File: src/rtl/alu_pkg.sv
// Shared definitions for the multi-cycle ALU: opcodes, FSM state encoding
// and small helpers used by the top level and the mul/div sequencer.
package alu_pkg;

    localparam logic [3:0] ALU_ADD   = 4'd0;
    localparam logic [3:0] ALU_SUB   = 4'd1;
    localparam logic [3:0] ALU_AND   = 4'd2;
    localparam logic [3:0] ALU_OR    = 4'd3;
    localparam logic [3:0] ALU_XOR   = 4'd4;
    localparam logic [3:0] ALU_SLT   = 4'd5;
    localparam logic [3:0] ALU_SLTU  = 4'd6;
    localparam logic [3:0] ALU_SLL   = 4'd7;
    localparam logic [3:0] ALU_SRL   = 4'd8;
    localparam logic [3:0] ALU_SRA   = 4'd9;
    localparam logic [3:0] ALU_MUL   = 4'd10;
    localparam logic [3:0] ALU_MULHU = 4'd11;
    localparam logic [3:0] ALU_DIVU  = 4'd12;
    localparam logic [3:0] ALU_REMU  = 4'd13;

    typedef enum logic [1:0] {
        IDLE = 2'd0,
        BUSY = 2'd1,
        DONE = 2'd2
    } state_t;

    // Number of low-order b bits that form a shift amount.
    function automatic int shamt_width(input int width);
        return $clog2(width);
    endfunction

    function automatic logic is_muldiv(input logic [3:0] op);
        return (op == ALU_MUL) || (op == ALU_MULHU) || (op == ALU_DIVU) || (op == ALU_REMU);
    endfunction

endpackage

File: src/rtl/alu_muldiv_seq.sv
// Iterative unsigned multiplier (shift-add) and restoring divider sharing one
// 2*WIDTH accumulator; one iteration per cycle, WIDTH iterations per op.
module alu_muldiv_seq #(
    parameter int WIDTH = 32
) (
    input  logic             clk,
    input  logic             rst_n,
    input  logic             start,
    input  logic [3:0]       op,
    input  logic [WIDTH-1:0] a,
    input  logic [WIDTH-1:0] b,
    output logic             done,
    output logic [WIDTH-1:0] result
);
    import alu_pkg::*;

    localparam int CW = $clog2(WIDTH);

    logic [2*WIDTH-1:0] acc_reg, acc_next;
    logic [WIDTH-1:0]   b_reg;
    logic [3:0]         op_reg;
    logic [CW-1:0]      cnt_reg;
    logic               running_reg, done_reg;
    logic               is_div;
    logic [WIDTH:0]     mul_sum, rem_sh;
    logic [WIDTH-1:0]   rem_diff;

    assign is_div = (op_reg == ALU_DIVU) || (op_reg == ALU_REMU);

    // Multiply: {hi,lo} starts as {0,a}; add b into hi when lo[0] is set, shift right.
    // Divide:   {rem,quo} starts as {0,a}; shift left, subtract b from rem when it fits.
    always_comb begin
        mul_sum  = {1'b0, acc_reg[2*WIDTH-1:WIDTH]} +
                   (acc_reg[0] ? {1'b0, b_reg} : {(WIDTH+1){1'b0}});
        rem_sh   = {acc_reg[2*WIDTH-1:WIDTH], acc_reg[WIDTH-1]};
        rem_diff = WIDTH'(rem_sh - {1'b0, b_reg});
        acc_next = {mul_sum, acc_reg[WIDTH-1:1]};
        if (is_div) begin
            if (rem_sh >= {1'b0, b_reg})
                acc_next = {rem_diff, acc_reg[WIDTH-2:0], 1'b1};
            else
                acc_next = {rem_sh[WIDTH-1:0], acc_reg[WIDTH-2:0], 1'b0};
        end
    end

    always_ff @(posedge clk or negedge rst_n) begin
        if (!rst_n) begin
            acc_reg     <= '0;
            b_reg       <= '0;
            op_reg      <= '0;
            cnt_reg     <= '0;
            running_reg <= 1'b0;
            done_reg    <= 1'b0;
        end else if (start) begin
            acc_reg     <= {{WIDTH{1'b0}}, a};
            b_reg       <= b;
            op_reg      <= op;
            cnt_reg     <= CW'(WIDTH - 1);
            running_reg <= 1'b1;
            done_reg    <= 1'b0;
        end else if (running_reg) begin
            acc_reg <= acc_next;
            if (cnt_reg == '0) begin
                running_reg <= 1'b0;
                done_reg    <= 1'b1;
            end else begin
                cnt_reg <= cnt_reg - 1'b1;
            end
        end else begin
            done_reg <= 1'b0;
        end
    end

    assign done   = done_reg;
    assign result = ((op_reg == ALU_MUL) || (op_reg == ALU_DIVU)) ?
                    acc_reg[WIDTH-1:0] : acc_reg[2*WIDTH-1:WIDTH];

endmodule

File: src/rtl/alu_mc.sv
// Multi-cycle ALU with valid/ready handshakes: single-cycle ops complete one
// cycle after accept, mul/div ops are delegated to alu_muldiv_seq.
module alu_mc #(
    parameter int WIDTH = 32
) (
    input  logic             clk,
    input  logic             rst_n,
    input  logic [WIDTH-1:0] a,
    input  logic [WIDTH-1:0] b,
    input  logic [3:0]       ALUControl,
    input  logic             in_valid,
    output logic             in_ready,
    output logic             out_valid,
    input  logic             out_ready,
    output logic [WIDTH-1:0] ALUResult,
    output logic             zero,
    output logic             negative,
    output logic             carry,
    output logic             overflow,
    output logic             illegal
);
    import alu_pkg::*;

    localparam int SW = shamt_width(WIDTH);

    state_t           state_reg, state_next;
    logic             pending_reg;
    logic [3:0]       op_reg;
    logic [WIDTH-1:0] a_reg, b_reg;
    logic             accept, md_start, md_done, load_sc, load_md;
    logic [WIDTH-1:0] md_result, sc_result;
    logic             sc_carry, sc_ovf, sc_illegal;
    logic [WIDTH:0]   sum;

    assign accept   = in_valid && in_ready;
    assign md_start = accept && is_muldiv(ALUControl);
    assign load_sc  = (state_reg == IDLE) && pending_reg && !is_muldiv(op_reg);
    assign load_md  = (state_reg == BUSY) && md_done;

    alu_muldiv_seq #(.WIDTH(WIDTH)) u_muldiv (
        .clk    (clk),
        .rst_n  (rst_n),
        .start  (md_start),
        .op     (ALUControl),
        .a      (a),
        .b      (b),
        .done   (md_done),
        .result (md_result)
    );

    always_ff @(posedge clk or negedge rst_n) begin
        if (!rst_n) state_reg <= IDLE;
        else        state_reg <= state_next;
    end

    // pending_reg marks the cycle between accept and the op being dispatched.
    always_comb begin
        state_next = state_reg;
        case (state_reg)
            IDLE:    if (pending_reg) state_next = is_muldiv(op_reg) ? BUSY : DONE;
            BUSY:    if (md_done)     state_next = DONE;
            DONE:    if (out_ready)   state_next = IDLE;
            default: state_next = IDLE;
        endcase
    end

    always_comb begin
        in_ready  = (state_reg == IDLE) && !pending_reg;
        out_valid = (state_reg == DONE);
    end

    always_ff @(posedge clk or negedge rst_n) begin
        if (!rst_n) begin
            pending_reg <= 1'b0;
            op_reg      <= '0;
            a_reg       <= '0;
            b_reg       <= '0;
        end else begin
            pending_reg <= accept;
            if (accept) begin
                op_reg <= ALUControl;
                a_reg  <= a;
                b_reg  <= b;
            end
        end
    end

    always_comb begin
        sc_result  = '0;
        sc_carry   = 1'b0;
        sc_ovf     = 1'b0;
        sc_illegal = 1'b0;
        sum        = '0;
        case (op_reg)
            ALU_ADD: begin
                sum       = {1'b0, a_reg} + {1'b0, b_reg};
                sc_result = sum[WIDTH-1:0];
                sc_carry  = sum[WIDTH];
                sc_ovf    = (a_reg[WIDTH-1] == b_reg[WIDTH-1]) && (sum[WIDTH-1] != a_reg[WIDTH-1]);
            end
            ALU_SUB: begin
                sum       = {1'b0, a_reg} + {1'b0, ~b_reg} + {{WIDTH{1'b0}}, 1'b1};
                sc_result = sum[WIDTH-1:0];
                sc_carry  = sum[WIDTH];
                sc_ovf    = (a_reg[WIDTH-1] != b_reg[WIDTH-1]) && (sum[WIDTH-1] != a_reg[WIDTH-1]);
            end
            ALU_AND:  sc_result = a_reg & b_reg;
            ALU_OR:   sc_result = a_reg | b_reg;
            ALU_XOR:  sc_result = a_reg ^ b_reg;
            ALU_SLT:  sc_result = {{(WIDTH-1){1'b0}}, ($signed(a_reg) < $signed(b_reg))};
            ALU_SLTU: sc_result = {{(WIDTH-1){1'b0}}, (a_reg < b_reg)};
            ALU_SLL:  sc_result = a_reg << b_reg[SW-1:0];
            ALU_SRL:  sc_result = a_reg >> b_reg[SW-1:0];
            ALU_SRA:  sc_result = $signed(a_reg) >>> b_reg[SW-1:0];
            ALU_MUL, ALU_MULHU, ALU_DIVU, ALU_REMU: sc_illegal = 1'b0;
            default:  sc_illegal = 1'b1;
        endcase
    end

    // Result and flags only change when a new result is produced, so they hold under backpressure.
    always_ff @(posedge clk or negedge rst_n) begin
        if (!rst_n) begin
            ALUResult <= '0;
            zero      <= 1'b0;
            negative  <= 1'b0;
            carry     <= 1'b0;
            overflow  <= 1'b0;
            illegal   <= 1'b0;
        end else if (load_sc) begin
            ALUResult <= sc_result;
            zero      <= (sc_result == '0);
            negative  <= sc_result[WIDTH-1];
            carry     <= sc_carry;
            overflow  <= sc_ovf;
            illegal   <= sc_illegal;
        end else if (load_md) begin
            ALUResult <= md_result;
            zero      <= (md_result == '0);
            negative  <= md_result[WIDTH-1];
            carry     <= 1'b0;
            overflow  <= 1'b0;
            illegal   <= 1'b0;
        end
    end

endmodule
File: config.mk
export PLATFORM = asap7
export DESIGN_NAME = alu_mc
export DESIGN_NICKNAME = d
export VERILOG_FILES = /design/src/rtl/alu_pkg.sv /design/src/rtl/alu_muldiv_seq.sv /design/src/rtl/alu_mc.sv
export SDC_FILE = /design/constraint.sdc
export NUM_CORES = 1
export LEC_CHECK = 0
export BUFFER_PORTS_ARGS = -buffer_cell BUFx2_ASAP7_75t_R
export CAP_MARGIN = 20
export CORE_ASPECT_RATIO = 0.8
export CORE_MARGIN = 0.5
export CORE_UTILIZATION = 40
export CORNER = TC
export CTS_BUF_LIST = BUFx16f_ASAP7_75t_R
export CTS_CLUSTER_SIZE = 28
export DETAILED_ROUTE_END_ITERATION = 16
export GPL_TIMING_DRIVEN = 0
export HOLD_SLACK_MARGIN = 5.0
export SLEW_MARGIN = 0
export SYNTH_ARGS = -nofsm -noshare
export SYNTH_HDL_FRONTEND = slang
export SYNTH_HIERARCHICAL = 1
export SYNTH_MINIMUM_KEEP_SIZE = 0
export SYNTH_SLANG_ARGS = --single-unit
File: constraint.sdc
# times in ps, capacitances in fF
create_clock -name clk -period 1200 [get_ports clk]
set_input_delay 60 -clock clk [delete_from_list [all_inputs] [get_ports clk]]
set_output_delay 60 -clock clk [all_outputs]
set_load 0.5 [all_outputs]
# Word-level counts from Yosys, hierarchy flattened
# Index checks and enable logic that the tools add are counted.
[word_totals]
reg_bits = 215
in_bits = 72
out_inout_bits = 39
wordCells = 126
[op_classes]
addsub = 6
magnitude_cmp = 3
n_eq_ne = 31
shifts = 3
n_mux = 34
bitwise = 4
n_reduce_logical = 28
[ops]
columns = ["op", "n"]
rows = [
  ["one-hot mux 32 bit (10 select lines)", 1],
  ["two-way mux 64 bit", 4],
  ["two-way mux 32 bit", 4],
  ["adder 32 x 32 -> 33 bit", 3],
  ["logical NOT 32 bit", 2],
  ["< comparator 32 bit", 2],
  ["== test 4 bit (second input constant)", 13],
  ["adder 33 x 1 -> 33 bit (second input constant)", 1],
  ["greater-or-equal comparator 33 x 32 -> 1 bit", 1],
  ["bitwise AND 32 bit", 1],
  ["inverter 32 bit", 1],
  ["bitwise OR 32 bit", 1],
  ["left shift 32 x 5 -> 32 bit", 1],
  [">> shifter 32 x 5 -> 32 bit", 1],
  [">>> shifter 32 x 5 -> 32 bit", 1],
  ["subtractor 32 bit", 1],
  ["XOR 32 bit", 1],
  ["== test 4 x 3 -> 1 bit (second input constant)", 4],
  ["two-way mux 1 bit", 15],
  ["two-way mux 5 bit", 3],
  ["OR reduction 14 bit", 1],
  ["== test 4 x 2 -> 1 bit (second input constant)", 2],
  ["logical AND 1 bit", 8],
  ["logical OR 1 bit", 8],
  ["19 further kinds", 29],
]

# Longest topological paths before layout
# Gate-level depths: netlist of the first run.
[logic_depth]
word_depth = 7
ltp_mapped = 18
ltp_nobuf = 15

# Hierarchy
# Netlist of the first run, hierarchy kept.
[modules_own_cells]
columns = ["mod", "instances", "cells_each", "area_per_inst_um2", "seq_area_each_um2"]
rows = [
  ["alu_mc", 1, 2002, 233.367, 40.562],
  ["alu_muldiv_seq", 1, 1457, 178.561, 40.562],
]

# Worst setup path after synthesis of the first run
# Ideal clock, no wire load.
[synth_path]
kind = "reg2reg"
start = "register, netlist name b_reg[0]"
end = "register zero"
setup_time_ps = 18.8
t_arrival_ps = 628.5
required_time_ps = 1181.2
path_slack_ps = 552.7
stages_incl_launch_ff = 19
n_path_buf = 4
period_less_slack_ps = 647.3
cell_sequence = "DFFASRHQNx1 BUFx2 BUFx2 BUFx2 BUFx2 NOR2x1 FAx1 MAJx2 MAJx2 OR3x1 OA211x2 OA222x2 OA211x2 AND5x1 AND5x1 AND4x1 AND4x1 AND5x1 OA22x2"
[synth_rtl]
columns = ["element", "line", "text"]
rows = [
  ["to (signal assigned)", "alu_mc.sv:131", "zero <= (sc_result == '0);"],
  ["to (signal assigned)", "alu_mc.sv:138", "zero <= (md_result == '0);"],
  ["to (decl)", "alu_mc.sv:16", "output logic zero,"],
]

==> report_table.html, run 1 <==
<table>
<tr><th>Metric</th><th>Value</th></tr>
<tr><th colspan="2">Run status</th></tr>
<tr><td>Result of the run</td><td>finished, final reports clean</td></tr>
<tr><th colspan="2">Drt</th></tr>
<tr><td>Ratio of routed vias to standard cells</td><td>9.66</td></tr>
<tr><td>M2 wire length</td><td>6.05 mm</td></tr>
<tr><td>M3 wirelength from detailed routing</td><td>6.38 mm</td></tr>
<tr><td>Average detailed-routed wire length per instance</td><td>4.03 um</td></tr>
<tr><td>Number of nets with antenna violations after routing</td><td>0</td></tr>
<tr><td>DR pass1 iterations</td><td>5</td></tr>
<tr><td>Total wire length after detailed routing</td><td>16.5 mm</td></tr>
<tr><td>Total length of routed M4 wires</td><td>3.53 mm</td></tr>
<tr><td>Overall via count from detail_route</td><td>39600</td></tr>
<tr><td>1st-iter DRT viols</td><td>1242</td></tr>
<tr><td>DRC errors left</td><td>0</td></tr>
<tr><th colspan="2">Clocking</th></tr>
<tr><td>Total CTS buffers</td><td>16</td></tr>
<tr><td>Clock tree from TritonCTS</td><td>done</td></tr>
<tr><td>Worst skew pair latency</td><td>80 ps</td></tr>
<tr><td>Clock sink count</td><td>214</td></tr>
<tr><td>H-tree depth</td><td>1</td></tr>
<tr><td>Root Buffer Master</td><td>BUFx16f_ASAP7_75t_R</td></tr>
<tr><td>Post-CTS setup buffers</td><td>0</td></tr>
<tr><td>Clock-pin slew on the worst setup and hold paths</td><td>19 ps</td></tr>
<tr><td>Bufs on Longest Clock Path</td><td>3</td></tr>
<tr><th colspan="2">Synthesis</th></tr>
<tr><td>Synthesized netlist cell count</td><td>3459</td></tr>
<tr><td>Compound-Gate Fraction of Synth Area</td><td>0.349</td></tr>
<tr><td>Portion of the post-synthesis area used by sequential elements</td><td>0.197</td></tr>
<tr><td>Fraction of synthesized cell area taken by the top area cell type</td><td>0.197</td></tr>
<tr><td>Combinational family with the most area after synthesis</td><td>compound AO/OA/AOI/OAI gates</td></tr>
<tr><td>Top-count cell post-synth</td><td>AO21x1_ASAP7_75t_R</td></tr>
<tr><td>Cell type with the highest aggregate area in the netlist</td><td>DFFASRHQNx1_ASAP7_75t_R</td></tr>
<tr><td>Main area contributors after synthesis</td><td>DFFASRHQNx1_ASAP7_75t_R, AO21x1_ASAP7_75t_R, XNOR2x2_ASAP7_75t_R, AND2x2_ASAP7_75t_R, NAND2x1_ASAP7_75t_R</td></tr>
<tr><td>Post-synthesis cell area</td><td>412 um^2</td></tr>
<tr><td>Post-Synthesis Mean Instance Area</td><td>0.119 um^2</td></tr>
<tr><td>Synthesized-area fraction occupied by and/or/nand/nor cells</td><td>0.256</td></tr>
<tr><td>Post-synth top cells</td><td>AO21x1_ASAP7_75t_R, BUFx2_ASAP7_75t_R, AND2x2_ASAP7_75t_R</td></tr>
<tr><td>Dominant register cell in the synthesized netlist</td><td>DFFASRHQNx1_ASAP7_75t_R</td></tr>
<tr><td>FF+latch count, synth</td><td>214</td></tr>
<tr><td>Synth warn</td><td>33</td></tr>
<tr><td>Adder-cell area share of the yosys netlist</td><td>0.0224</td></tr>
<tr><td>Post-synthesis xor/xnor area fraction</td><td>0.0927</td></tr>
<tr><td>Distinct cell type count of the synthesized netlist</td><td>48</td></tr>
<tr><td>Fraction of registers with async set/reset</td><td>1.00</td></tr>
<tr><th colspan="2">Die</th></tr>
<tr><td>IO Count</td><td>111</td></tr>
<tr><td>Overall die area</td><td>1100 um^2</td></tr>
<tr><td>Vertical die dimension</td><td>29.7 um</td></tr>
<tr><td>Die span in x</td><td>36.9 um</td></tr>
<tr><td>Placeable core region</td><td>1020 um^2</td></tr>
<tr><td>Effective utilization at floorplan</td><td>0.402</td></tr>
<tr><td>Core Rows</td><td>106</td></tr>
<tr><th colspan="2">Worst setup path</th></tr>
<tr><td>Critical Path Start Type</td><td>register</td></tr>
<tr><td>Req. time, crit path</td><td>1255 ps</td></tr>
<tr><td>Cell mode on critical path</td><td>BUFx2_ASAP7_75t_R</td></tr>
<tr><td>Critical path's top delay family</td><td>simple AND/OR/NAND/NOR gates</td></tr>
<tr><td>Critical-path top delay cell</td><td>DFFASRHQNx1_ASAP7_75t_R</td></tr>
<tr><td>Critical path peak fanout</td><td>10</td></tr>
<tr><td>CP cell instances</td><td>BUFx2 &gt; BUFx2 &gt; BUFx2 &gt; BUFx2 &gt; NOR2x1 &gt; FAx1 &gt; MAJx2 &gt; MAJx2 &gt; OA21x2 &gt; OA21x2 &gt; OA222x2 &gt; OA211x2 &gt; AND5x1 &gt; AND5x1 &gt; AND4x1 &gt; AND4x1 &gt; AND5x1 &gt; OA22x2</td></tr>
<tr><td>CP Buf/Inv Count</td><td>4</td></tr>
<tr><td>Critical setup path kind</td><td>register to register</td></tr>
<tr><td>Worst Setup End Kind</td><td>register</td></tr>
<tr><td>Arrival time worst endpoint</td><td>866 ps</td></tr>
<tr><td>Delay of the slowest cell on the worst path</td><td>91 ps</td></tr>
<tr><th colspan="2">STA</th></tr>
<tr><td>Setup TNS after final layout</td><td>0 ps</td></tr>
<tr><td>Max Clock Freq</td><td>1230 MHz</td></tr>
<tr><td>Count of pins over their slew limit</td><td>0</td></tr>
<tr><td>Max_slew headroom</td><td>0.319</td></tr>
<tr><td>Final critical path time including I/O delays and setup</td><td>811 ps</td></tr>
<tr><td>Final setup skew</td><td>11.3 ps</td></tr>
<tr><td>Hold violation total from the final report</td><td>0</td></tr>
<tr><td>Part of the cycle the worst path needs</td><td>0.676</td></tr>
<tr><td>Worst Tran Pin Value</td><td>218 ps</td></tr>
<tr><td>Unrepaired setup endpoints after global routing</td><td>no</td></tr>
<tr><td>Final Setup Violations</td><td>0</td></tr>
<tr><td>Fin worst setup slack</td><td>389 ps</td></tr>
<tr><th colspan="2">Placed design</th></tr>
<tr><td>Number of port buffers</td><td>110</td></tr>
<tr><td>Setup slack after placement</td><td>418 ps</td></tr>
<tr><td>Cells after DPL</td><td>4049</td></tr>
<tr><td>DP HPWL</td><td>13.5 mm</td></tr>
<tr><td>Routability Congestion</td><td>0.754</td></tr>
<tr><th colspan="2">Cells and area</th></tr>
<tr><td>Number of fill cells in the layout</td><td>5605</td></tr>
<tr><td>Filler-free cell count of the finished design</td><td>4098</td></tr>
<tr><td>Antenna fix cells</td><td>0</td></tr>
<tr><td>Post-layout utilization of the core</td><td>0.436</td></tr>
<tr><td>Number of nets in the layout</td><td>3898</td></tr>
<tr><td>Ratio of cells with drive above 1 in the final layout</td><td>0.415</td></tr>
<tr><td>Post-synthesis to final-layout area growth</td><td>8.36%</td></tr>
<tr><td>Number of flip-flops in the largest register</td><td>64</td></tr>
<tr><th colspan="2">GRT</th></tr>
<tr><td>Largest net degree at the start of global routing</td><td>82</td></tr>
<tr><td>Total global routing overflow</td><td>0</td></tr>
<tr><td>First-pass GRT wire length</td><td>22.1 mm</td></tr>
<tr><td>Total GRT Usage</td><td>0.172</td></tr>
<tr><td>Number of global-route vias before repair</td><td>30700</td></tr>
<tr><th colspan="2">Min path</th></tr>
<tr><td>Worst Hold Class</td><td>input port to register</td></tr>
<tr><th colspan="2">Run</th></tr>
<tr><td>Maximum Capacitance Violations</td><td>0</td></tr>
</table>
[placed cells by master, fill, tap and decap left out, types with 177 or more instances in the layout]
master	count
NOR2x1_ASAP7_75t_R	199
INVx1_ASAP7_75t_R	241
TIEHIx1_ASAP7_75t_R	214
AO21x1_ASAP7_75t_R	332
AND2x2_ASAP7_75t_R	252
BUFx2_ASAP7_75t_R	404
NAND2x1_ASAP7_75t_R	249
OA211x2_ASAP7_75t_R	177
OA21x2_ASAP7_75t_R	205
DFFASRHQNx1_ASAP7_75t_R	214
[cells by family after synthesis]
logic type               count (synthesis)
AND/OR/NAND/NOR                       1167
AO/OA/AOI/OAI                         1226
other                                    2
flip-flops                             214
adder cells (fa/ha/maj)                 68
XOR/XNOR                               236
buffers and inverters                  546
[metrics by stage]
step / hold WS, ps / cell area (um^2)
after global placement: 65.6 / 437
after global routing: 5.62 / 446
final: 8.94 / 446
after detailed placement: 66.4 / 438
after floorplan: 38.8 / 421
after CTS: 5.18 / 446
[timing repair]
| action | in CTS | in global routing |
|---|---|---|
| endpoints found under the hold margin | 74 | 0 |
| hold buffers | 21 | 0 |
| gates resized for setup | 0 | 0 |
[metal layers]
layer / GRT usage / up-vias / part of all wire
M7: 0 / - / 0.00030
M3: 0.274 / 4593 / 0.39
M5: 0.0312 / 47 / 0.031
M6: 0 / 2 / 0.0027
M2: 0.440 / 21700 / 0.37
M1: - / 12800 / -
M4: 0.114 / 446 / 0.21
[worst register-to-register path, stage by stage, from the launching register on]
cell                     delay (ps)
DFFASRHQNx1_ASAP7_75t_R          91
BUFx2_ASAP7_75t_R                52
BUFx2_ASAP7_75t_R                48
BUFx2_ASAP7_75t_R                45
BUFx2_ASAP7_75t_R                46
NOR2x1_ASAP7_75t_R               43
FAx1_ASAP7_75t_R                 49
MAJx2_ASAP7_75t_R                35
MAJx2_ASAP7_75t_R                33
OA21x2_ASAP7_75t_R               26
OA21x2_ASAP7_75t_R               20
OA222x2_ASAP7_75t_R              36
OA211x2_ASAP7_75t_R              32
AND5x1_ASAP7_75t_R               43
AND5x1_ASAP7_75t_R               42
AND4x1_ASAP7_75t_R               48
AND4x1_ASAP7_75t_R               36
AND5x1_ASAP7_75t_R               41
OA22x2_ASAP7_75t_R               25
[cell type report]
| class | instances | area [um^2] | share of cell area |
|---|---|---|---|
| sequential | 214 | 81.1 | 0.182 |
| clock inverter | 11 | 1.44 | 0.00323 |
| buffer | 303 | 23.2 | 0.0519 |
| inverter | 243 | 10.7 | 0.0239 |
| tap | 266 | 7.76 | 0.0174 |
| timing repair buffer | 133 | 10.5 | 0.0236 |
| clock buffer | 17 | 5.45 | 0.0122 |
| tie | 214 | 9.36 | 0.0210 |
| multi-input combinational | 2697 | 297 | 0.665 |
[worst paths after layout]
check | slack, ps | startpoint | end | depth (start not counted)
min reg2reg | 66 | ALUResult[3]$_DFFE_PN0P_ | ALUResult[3]$_DFFE_PN0P_ | 1
min in group asynchronous | 21 | rst_n | ALUResult[9]$_DFFE_PN0P_ | 3
max | 389 | b_reg[0]$_DFFE_PN0P_ | zero$_DFFE_PN0P_ | 18
max in group asynchronous | 1040 | rst_n | u_muldiv/acc_reg[61]$_DFFE_PN0P_ | 4
min | 9 | b[13] | b_reg[13]$_DFFE_PN0P_ | 2
max reg2reg | 389 | b_reg[0]$_DFFE_PN0P_ | zero$_DFFE_PN0P_ | 18
Power of run 1 is left out: the tool's default activity adds up to more than one toggle a clock period on the data nets, which glitch-free logic cannot reach.
==> run 2, diff against run 1 <==
==> constraint.sdc (replaced) <==
# times in ps, capacitances in fF
create_clock -name clk -period 830 [get_ports clk]
set_input_delay 41.5 -clock clk [delete_from_list [all_inputs] [get_ports clk]]
set_output_delay 41.5 -clock clk [all_outputs]
set_load 0.5 [all_outputs]
==> report_table.html, run 2 (synthesized netlist as in run 1, its figures left out) <==
<table>
<tr><th>Metric</th><th>Value</th></tr>
<tr><th colspan="2">Die</th></tr>
<tr><td>Effective utilization at floorplan</td><td>0.402</td></tr>
<tr><td>Core Rows</td><td>106</td></tr>
<tr><td>Overall die area</td><td>1100 um^2</td></tr>
<tr><td>Vertical die dimension</td><td>29.7 um</td></tr>
<tr><td>IO Count</td><td>111</td></tr>
<tr><td>Placeable core region</td><td>1020 um^2</td></tr>
<tr><td>Die span in x</td><td>36.9 um</td></tr>
<tr><th colspan="2">STA</th></tr>
<tr><td>Worst Tran Pin Value</td><td>208 ps</td></tr>
<tr><td>Unrepaired setup endpoints after global routing</td><td>no</td></tr>
<tr><td>Part of the cycle the worst path needs</td><td>0.978</td></tr>
<tr><td>Fin worst setup slack</td><td>18.6 ps</td></tr>
<tr><td>Setup TNS after final layout</td><td>0 ps</td></tr>
<tr><td>Count of pins over their slew limit</td><td>0</td></tr>
<tr><td>Final Setup Violations</td><td>0</td></tr>
<tr><td>Max Clock Freq</td><td>1230 MHz</td></tr>
<tr><td>Final critical path time including I/O delays and setup</td><td>811 ps</td></tr>
<tr><td>Max_slew headroom</td><td>0.351</td></tr>
<tr><td>Final setup skew</td><td>11.7 ps</td></tr>
<tr><td>Hold violation total from the final report</td><td>0</td></tr>
<tr><th colspan="2">GRT</th></tr>
<tr><td>Number of global-route vias before repair</td><td>31200</td></tr>
<tr><td>M4 GRT Util</td><td>0.112</td></tr>
<tr><td>First-pass GRT wire length</td><td>22.2 mm</td></tr>
<tr><td>Total global routing overflow</td><td>0</td></tr>
<tr><td>Top Usage Layer GRT</td><td>M2</td></tr>
<tr><td>Total GRT Usage</td><td>0.173</td></tr>
<tr><td>Largest net degree at the start of global routing</td><td>82</td></tr>
<tr><td>M2 track demand over resource</td><td>0.443</td></tr>
<tr><td>Global routing usage on M3</td><td>0.277</td></tr>
<tr><th colspan="2">Clocking</th></tr>
<tr><td>H-tree depth</td><td>1</td></tr>
<tr><td>Root Buffer Master</td><td>BUFx16f_ASAP7_75t_R</td></tr>
<tr><td>Total CTS buffers</td><td>16</td></tr>
<tr><td>Worst skew pair latency</td><td>80 ps</td></tr>
<tr><td>Bufs on Longest Clock Path</td><td>3</td></tr>
<tr><td>Clock-pin slew on the worst setup and hold paths</td><td>23 ps</td></tr>
<tr><td>Clock sink count</td><td>214</td></tr>
<tr><td>Clock tree from TritonCTS</td><td>done</td></tr>
<tr><th colspan="2">Worst setup path</th></tr>
<tr><td>CP cell instances</td><td>BUFx2 &gt; BUFx2 &gt; BUFx2 &gt; BUFx2 &gt; NOR2x1 &gt; FAx1 &gt; MAJx2 &gt; MAJx2 &gt; OA21x2 &gt; OA21x2 &gt; OA222x2 &gt; OA211x2 &gt; AND5x1 &gt; AND5x1 &gt; AND4x1 &gt; AND4x1 &gt; AND5x1 &gt; OA22x2</td></tr>
<tr><td>Delay of the slowest cell on the worst path</td><td>90 ps</td></tr>
<tr><td>Req. time, crit path</td><td>885 ps</td></tr>
<tr><td>Reg-to-reg setup timing slack</td><td>19 ps</td></tr>
<tr><td>Critical Path Start Type</td><td>register</td></tr>
<tr><td>R2r endpoint</td><td>zero$_DFFE_PN0P_</td></tr>
<tr><td>Cell mode on critical path</td><td>BUFx2_ASAP7_75t_R</td></tr>
<tr><td>Critical setup path kind</td><td>register to register</td></tr>
<tr><td>Critical-path top delay cell</td><td>DFFASRHQNx1_ASAP7_75t_R</td></tr>
<tr><td>Worst R2R Start</td><td>b_reg[0]$_DFFE_PN0P_</td></tr>
<tr><td>Critical path peak fanout</td><td>10</td></tr>
<tr><td>CP Buf/Inv Count</td><td>4</td></tr>
<tr><td>Critical path's top delay family</td><td>simple AND/OR/NAND/NOR gates</td></tr>
<tr><td>Arrival time worst endpoint</td><td>866 ps</td></tr>
<tr><td>Number of cells on the worst reg-to-reg path</td><td>18</td></tr>
<tr><td>Worst Setup End Kind</td><td>register</td></tr>
<tr><th colspan="2">Drt</th></tr>
<tr><td>Total wire length after detailed routing</td><td>16.6 mm</td></tr>
<tr><td>Number of nets with antenna violations after routing</td><td>0</td></tr>
<tr><td>1st-iter DRT viols</td><td>1174</td></tr>
<tr><td>DR pass1 iterations</td><td>5</td></tr>
<tr><td>Average detailed-routed wire length per instance</td><td>3.97 um</td></tr>
<tr><td>Total length of routed M4 wires</td><td>3.49 mm</td></tr>
<tr><td>Overall via count from detail_route</td><td>39800</td></tr>
<tr><td>M3 wirelength from detailed routing</td><td>6.45 mm</td></tr>
<tr><td>Ratio of routed vias to standard cells</td><td>9.52</td></tr>
<tr><td>M2 wire length</td><td>6.10 mm</td></tr>
<tr><td>DRC errors left</td><td>0</td></tr>
<tr><th colspan="2">Min path</th></tr>
<tr><td>Hold worst-path end</td><td>b_reg[16]$_DFFE_PN0P_</td></tr>
<tr><td>Worst Hold Class</td><td>input port to register</td></tr>
<tr><td>Start point of the worst min-delay path</td><td>b[16]</td></tr>
<tr><td>Worst Hold Path Cells</td><td>3</td></tr>
<tr><th colspan="2">Cells and area</th></tr>
<tr><td>Number of fill cells in the layout</td><td>5618</td></tr>
<tr><td>Antenna fix cells</td><td>0</td></tr>
<tr><td>Number of flip-flops in the largest register</td><td>64</td></tr>
<tr><td>Ratio of cells with drive above 1 in the final layout</td><td>0.427</td></tr>
<tr><td>Layout Cell Area excl Fill</td><td>452 um^2</td></tr>
<tr><td>Number of nets in the layout</td><td>3979</td></tr>
<tr><td>Commonest cells after routing, fill and taps aside</td><td>BUFx2_ASAP7_75t_R, AO21x1_ASAP7_75t_R, AND2x2_ASAP7_75t_R</td></tr>
<tr><td>Post-synthesis to final-layout area growth</td><td>9.82%</td></tr>
<tr><td>Leading cell type in the layout, fill and taps excluded</td><td>BUFx2_ASAP7_75t_R</td></tr>
<tr><th colspan="2">Placed design</th></tr>
<tr><td>Number of port buffers</td><td>110</td></tr>
<tr><td>Routability Congestion</td><td>0.754</td></tr>
<tr><td>Dpl cell area</td><td>438 um^2</td></tr>
<tr><td>DP HPWL</td><td>13.5 mm</td></tr>
<tr><td>Setup slack after placement</td><td>47.6 ps</td></tr>
<tr><th colspan="2">Run</th></tr>
<tr><td>Maximum Capacitance Violations</td><td>0</td></tr>
<tr><th colspan="2">Run status</th></tr>
<tr><td>Result of the run</td><td>finished, final reports clean</td></tr>
</table>
## run 2: cell count changes in the layout (fill, tap and decap cells not counted), sizes merged
cell,previous run,this run
BUF,453,534
## run 2: worst max path at each step
stage	start	endpoint	slack, ps	cells after the start
2_1_floorplan	b_reg[0]$_DFFE_PN0P_	zero$_DFFE_PN0P_	183	18
3_3_place_gp	b_reg[0]$_DFFE_PN0P_	zero$_DFFE_PN0P_	46	18
3_5_place_dp	b_reg[0]$_DFFE_PN0P_	zero$_DFFE_PN0P_	48	18
4_1_cts	b_reg[0]$_DFFE_PN0P_	zero$_DFFE_PN0P_	40	18
5_1_grt	b_reg[0]$_DFFE_PN0P_	zero$_DFFE_PN0P_	9	18
6_report	b_reg[0]$_DFFE_PN0P_	zero$_DFFE_PN0P_	19	18
## run 2: worst register-to-register path, delay by kind of cell (launching register included)
kind / cells / stage delay, ps
and+or+nand+nor: 6 / 253
DFF: 1 / 90
adders and majority gates: 3 / 115
buffers and inverters: 4 / 193
AOI/OAI and AO/OA: 5 / 140
## run 2: cell type report
cell class	instances	area, um^2	share of cell area
Multi-Input combinational cell	2697	297	0.656
Sequential cell	214	81.1	0.179
Buffer	303	23.2	0.0512
Timing Repair Buffer	214	16.5	0.0365
Inverter	243	10.7	0.0236
Tie cell	214	9.36	0.0207
Tap cell	266	7.76	0.0171
Clock buffer	17	5.45	0.0121
Clock inverter	11	1.44	0.00319
## run 2: per-stage QoR
step           instances  utilization  hold WS [ps]
4_1_cts             4179        0.442          5.03
3_3_place_gp        4047        0.426          65.6
2_1_floorplan       3671            -          20.3
5_1_grt             4179        0.442          5.41
3_5_place_dp        4049        0.427          57.7
6_report            4179        0.442          5.15
## run 2: timing repair
item | 4_1_cts | 5_1_grt
hold buffers | 102 | 0
setup buffers | 0 | 0
endpoints found under the hold margin | 177 | 0
## run 2: per-layer routing
layer / vias up / share of wire
M7: - / 0
M6: 0 / 0.0034
M5: 64 / 0.030
M4: 419 / 0.21
M3: 4457 / 0.39
M2: 21900 / 0.37
M1: 13000 / -
Power of run 2 is left out for the same reason.
==> run 3, diff against run 2 <==
--- a/config.mk
+++ b/config.mk
@@ -16,6 +16,7 @@
 export DETAILED_ROUTE_END_ITERATION = 16
 export GPL_TIMING_DRIVEN = 0
 export HOLD_SLACK_MARGIN = 5.0
+export SETUP_SLACK_MARGIN = 50.0
 export SLEW_MARGIN = 0
 export SYNTH_ARGS = -nofsm -noshare
 export SYNTH_HDL_FRONTEND = slang
==> report_table.html, run 3 (synthesized netlist as in run 1, its figures left out) <==
<table>
<tr><th>Metric</th><th>Value</th></tr>
<tr><th colspan="2">Run status</th></tr>
<tr><td>Result of the run</td><td>finished, final reports clean</td></tr>
<tr><th colspan="2">Drt</th></tr>
<tr><td>Overall via count from detail_route</td><td>39800</td></tr>
<tr><td>Total wire length after detailed routing</td><td>16.6 mm</td></tr>
<tr><td>Ratio of routed vias to standard cells</td><td>9.53</td></tr>
<tr><td>DR pass1 iterations</td><td>5</td></tr>
<tr><td>1st-iter DRT viols</td><td>1233</td></tr>
<tr><td>Number of nets with antenna violations after routing</td><td>0</td></tr>
<tr><td>DRC errors left</td><td>0</td></tr>
<tr><td>Average detailed-routed wire length per instance</td><td>3.97 um</td></tr>
<tr><th colspan="2">Worst setup path</th></tr>
<tr><td>CP Buf/Inv Count</td><td>4</td></tr>
<tr><td>CP Launch Point</td><td>b_reg[0]$_DFFE_PN0P_</td></tr>
<tr><td>CP cell instances</td><td>BUFx2 &gt; BUFx2 &gt; BUFx2 &gt; BUFx2 &gt; NOR2x2 &gt; FAx1 &gt; MAJx2 &gt; MAJx2 &gt; OA21x2 &gt; OA21x2 &gt; OA222x2 &gt; OA211x2 &gt; AND5x1 &gt; AND5x1 &gt; AND4x1 &gt; AND4x1 &gt; AND5x1 &gt; OA22x2</td></tr>
<tr><td>Last element of the critical path</td><td>zero$_DFFE_PN0P_</td></tr>
<tr><td>Reg-to-reg setup timing slack</td><td>67 ps</td></tr>
<tr><td>Critical path's top delay family</td><td>simple AND/OR/NAND/NOR gates</td></tr>
<tr><td>Number of cells on the worst reg-to-reg path</td><td>18</td></tr>
<tr><td>Arrival time worst endpoint</td><td>818 ps</td></tr>
<tr><td>Cell mode on critical path</td><td>BUFx2_ASAP7_75t_R</td></tr>
<tr><td>Critical-path top delay cell</td><td>DFFASRHQNx1_ASAP7_75t_R</td></tr>
<tr><td>Critical Path Start Type</td><td>register</td></tr>
<tr><td>R2r endpoint</td><td>zero$_DFFE_PN0P_</td></tr>
<tr><td>Critical path peak fanout</td><td>10</td></tr>
<tr><td>Worst Setup End Kind</td><td>register</td></tr>
<tr><td>Number of cells on the critical path</td><td>18</td></tr>
<tr><td>Delay of the slowest cell on the worst path</td><td>64 ps</td></tr>
<tr><td>Worst R2R Start</td><td>b_reg[0]$_DFFE_PN0P_</td></tr>
<tr><td>Req. time, crit path</td><td>885 ps</td></tr>
<tr><td>Critical setup path kind</td><td>register to register</td></tr>
<tr><th colspan="2">Cells and area</th></tr>
<tr><td>Layout Cell Area excl Fill</td><td>453 um^2</td></tr>
<tr><td>Antenna fix cells</td><td>0</td></tr>
<tr><td>Leading cell type in the layout, fill and taps excluded</td><td>BUFx2_ASAP7_75t_R</td></tr>
<tr><td>Post-synthesis to final-layout area growth</td><td>9.86%</td></tr>
<tr><td>Area of the multi-input gates</td><td>297 um^2</td></tr>
<tr><td>Commonest cells after routing, fill and taps aside</td><td>BUFx2_ASAP7_75t_R, AO21x1_ASAP7_75t_R, AND2x2_ASAP7_75t_R</td></tr>
<tr><td>Ratio of cells with drive above 1 in the final layout</td><td>0.427</td></tr>
<tr><td>Post-layout utilization of the core</td><td>0.442</td></tr>
<tr><td>Register cell area after layout</td><td>81.1 um^2</td></tr>
<tr><td>Number of fill cells in the layout</td><td>5619</td></tr>
<tr><td>Number of nets in the layout</td><td>3980</td></tr>
<tr><td>Number of flip-flops in the largest register</td><td>64</td></tr>
<tr><th colspan="2">Clocking</th></tr>
<tr><td>Worst skew pair latency</td><td>79 ps</td></tr>
<tr><td>Bufs on Longest Clock Path</td><td>3</td></tr>
<tr><td>Clock-pin slew on the worst setup and hold paths</td><td>20 ps</td></tr>
<tr><td>H-tree depth</td><td>1</td></tr>
<tr><td>Total CTS buffers</td><td>16</td></tr>
<tr><td>Clock tree from TritonCTS</td><td>done</td></tr>
<tr><td>Clock sink count</td><td>214</td></tr>
<tr><td>Root Buffer Master</td><td>BUFx16f_ASAP7_75t_R</td></tr>
<tr><th colspan="2">GRT</th></tr>
<tr><td>Number of global-route vias before repair</td><td>31200</td></tr>
<tr><td>First-pass GRT wire length</td><td>22.2 mm</td></tr>
<tr><td>Largest net degree at the start of global routing</td><td>82</td></tr>
<tr><td>Total global routing overflow</td><td>0</td></tr>
<tr><td>Total GRT Usage</td><td>0.173</td></tr>
<tr><th colspan="2">Die</th></tr>
<tr><td>Overall die area</td><td>1100 um^2</td></tr>
<tr><td>Core Rows</td><td>106</td></tr>
<tr><td>IO Count</td><td>111</td></tr>
<tr><td>Placeable core region</td><td>1020 um^2</td></tr>
<tr><td>Effective utilization at floorplan</td><td>0.402</td></tr>
<tr><td>Vertical die dimension</td><td>29.7 um</td></tr>
<tr><td>Die span in x</td><td>36.9 um</td></tr>
<tr><th colspan="2">STA</th></tr>
<tr><td>Final setup skew</td><td>10.9 ps</td></tr>
<tr><td>Final Setup Violations</td><td>0</td></tr>
<tr><td>Unrepaired setup endpoints after global routing</td><td>no</td></tr>
<tr><td>Max Clock Freq</td><td>1310 MHz</td></tr>
<tr><td>Worst Tran Pin Value</td><td>221 ps</td></tr>
<tr><td>Setup TNS after final layout</td><td>0 ps</td></tr>
<tr><td>Part of the cycle the worst path needs</td><td>0.919</td></tr>
<tr><td>Final critical path time including I/O delays and setup</td><td>763 ps</td></tr>
<tr><td>Count of pins over their slew limit</td><td>0</td></tr>
<tr><td>Hold violation total from the final report</td><td>0</td></tr>
<tr><td>Max_slew headroom</td><td>0.309</td></tr>
<tr><th colspan="2">Placed design</th></tr>
<tr><td>DP HPWL</td><td>13.5 mm</td></tr>
<tr><td>Routability Congestion</td><td>0.754</td></tr>
<tr><td>Number of port buffers</td><td>110</td></tr>
<tr><td>Dpl cell area</td><td>438 um^2</td></tr>
<tr><th colspan="2">Min path</th></tr>
<tr><td>Worst Hold Class</td><td>input port to register</td></tr>
<tr><th colspan="2">Run</th></tr>
<tr><td>Maximum Capacitance Violations</td><td>0</td></tr>
</table>
run 3: how the worst min path moves through the flow:
stage	from	slack, ps	end	cells after the start
global route	a[14]	5	a_reg[14]$_DFFE_PN0P_	3
global placement	ALUResult[3]$_DFFE_PN0P_	66	ALUResult[3]$_DFFE_PN0P_	1
finish	a[14]	7	a_reg[14]$_DFFE_PN0P_	3
CTS	b[11]	5	b_reg[11]$_DFFE_PN0P_	3
detailed placement	rst_n	58	b_reg[9]$_DFFE_PN0P_	1
floorplan	rst_n	20	ALUResult[0]$_DFFE_PN0P_	0
run 3: area by class of cell:
| cell class | count | share of cell area |
|---|---|---|
| Timing Repair Buffer | 215 | 0.0367 |
| Sequential cell | 214 | 0.179 |
| Clock inverter | 11 | 0.00319 |
| Multi-Input combinational cell | 2697 | 0.656 |
| Buffer | 303 | 0.0512 |
| Tap cell | 266 | 0.0171 |
| Clock buffer | 17 | 0.0120 |
| Tie cell | 214 | 0.0207 |
| Inverter | 243 | 0.0236 |
run 3: per-layer routing:
layer  wire (um)  track usage
M4          3510        0.114
M2          6090        0.442
M5           500       0.0300
M6            58            0
M7             0            0
M3          6450        0.277
run 3: per-stage QoR:
step | hold WS, ps | std cells | worst slack [ps]
floorplan | 20.3 | 3671 | 183
global placement | 65.6 | 4047 | 45.9
detailed placement | 57.7 | 4049 | 47.6
CTS | 5.03 | 4180 | 75.6
global route | 5.41 | 4180 | 58.1
finish | 7.10 | 4180 | 66.9
run 3: what timing repair did:
item	in CTS	in global routing
pin swaps	0	1
endpoints found under the hold margin	177	0
hold buffers	102	0
setup endpoints to repair	1	1
setup buffers	1	0
run 3: worst min-delay path, delay by kind of cell:
family	cells	cell delay, ps
compound gates	1	22
buf+inv	2	36
Power of run 3 is left out for the same reason.
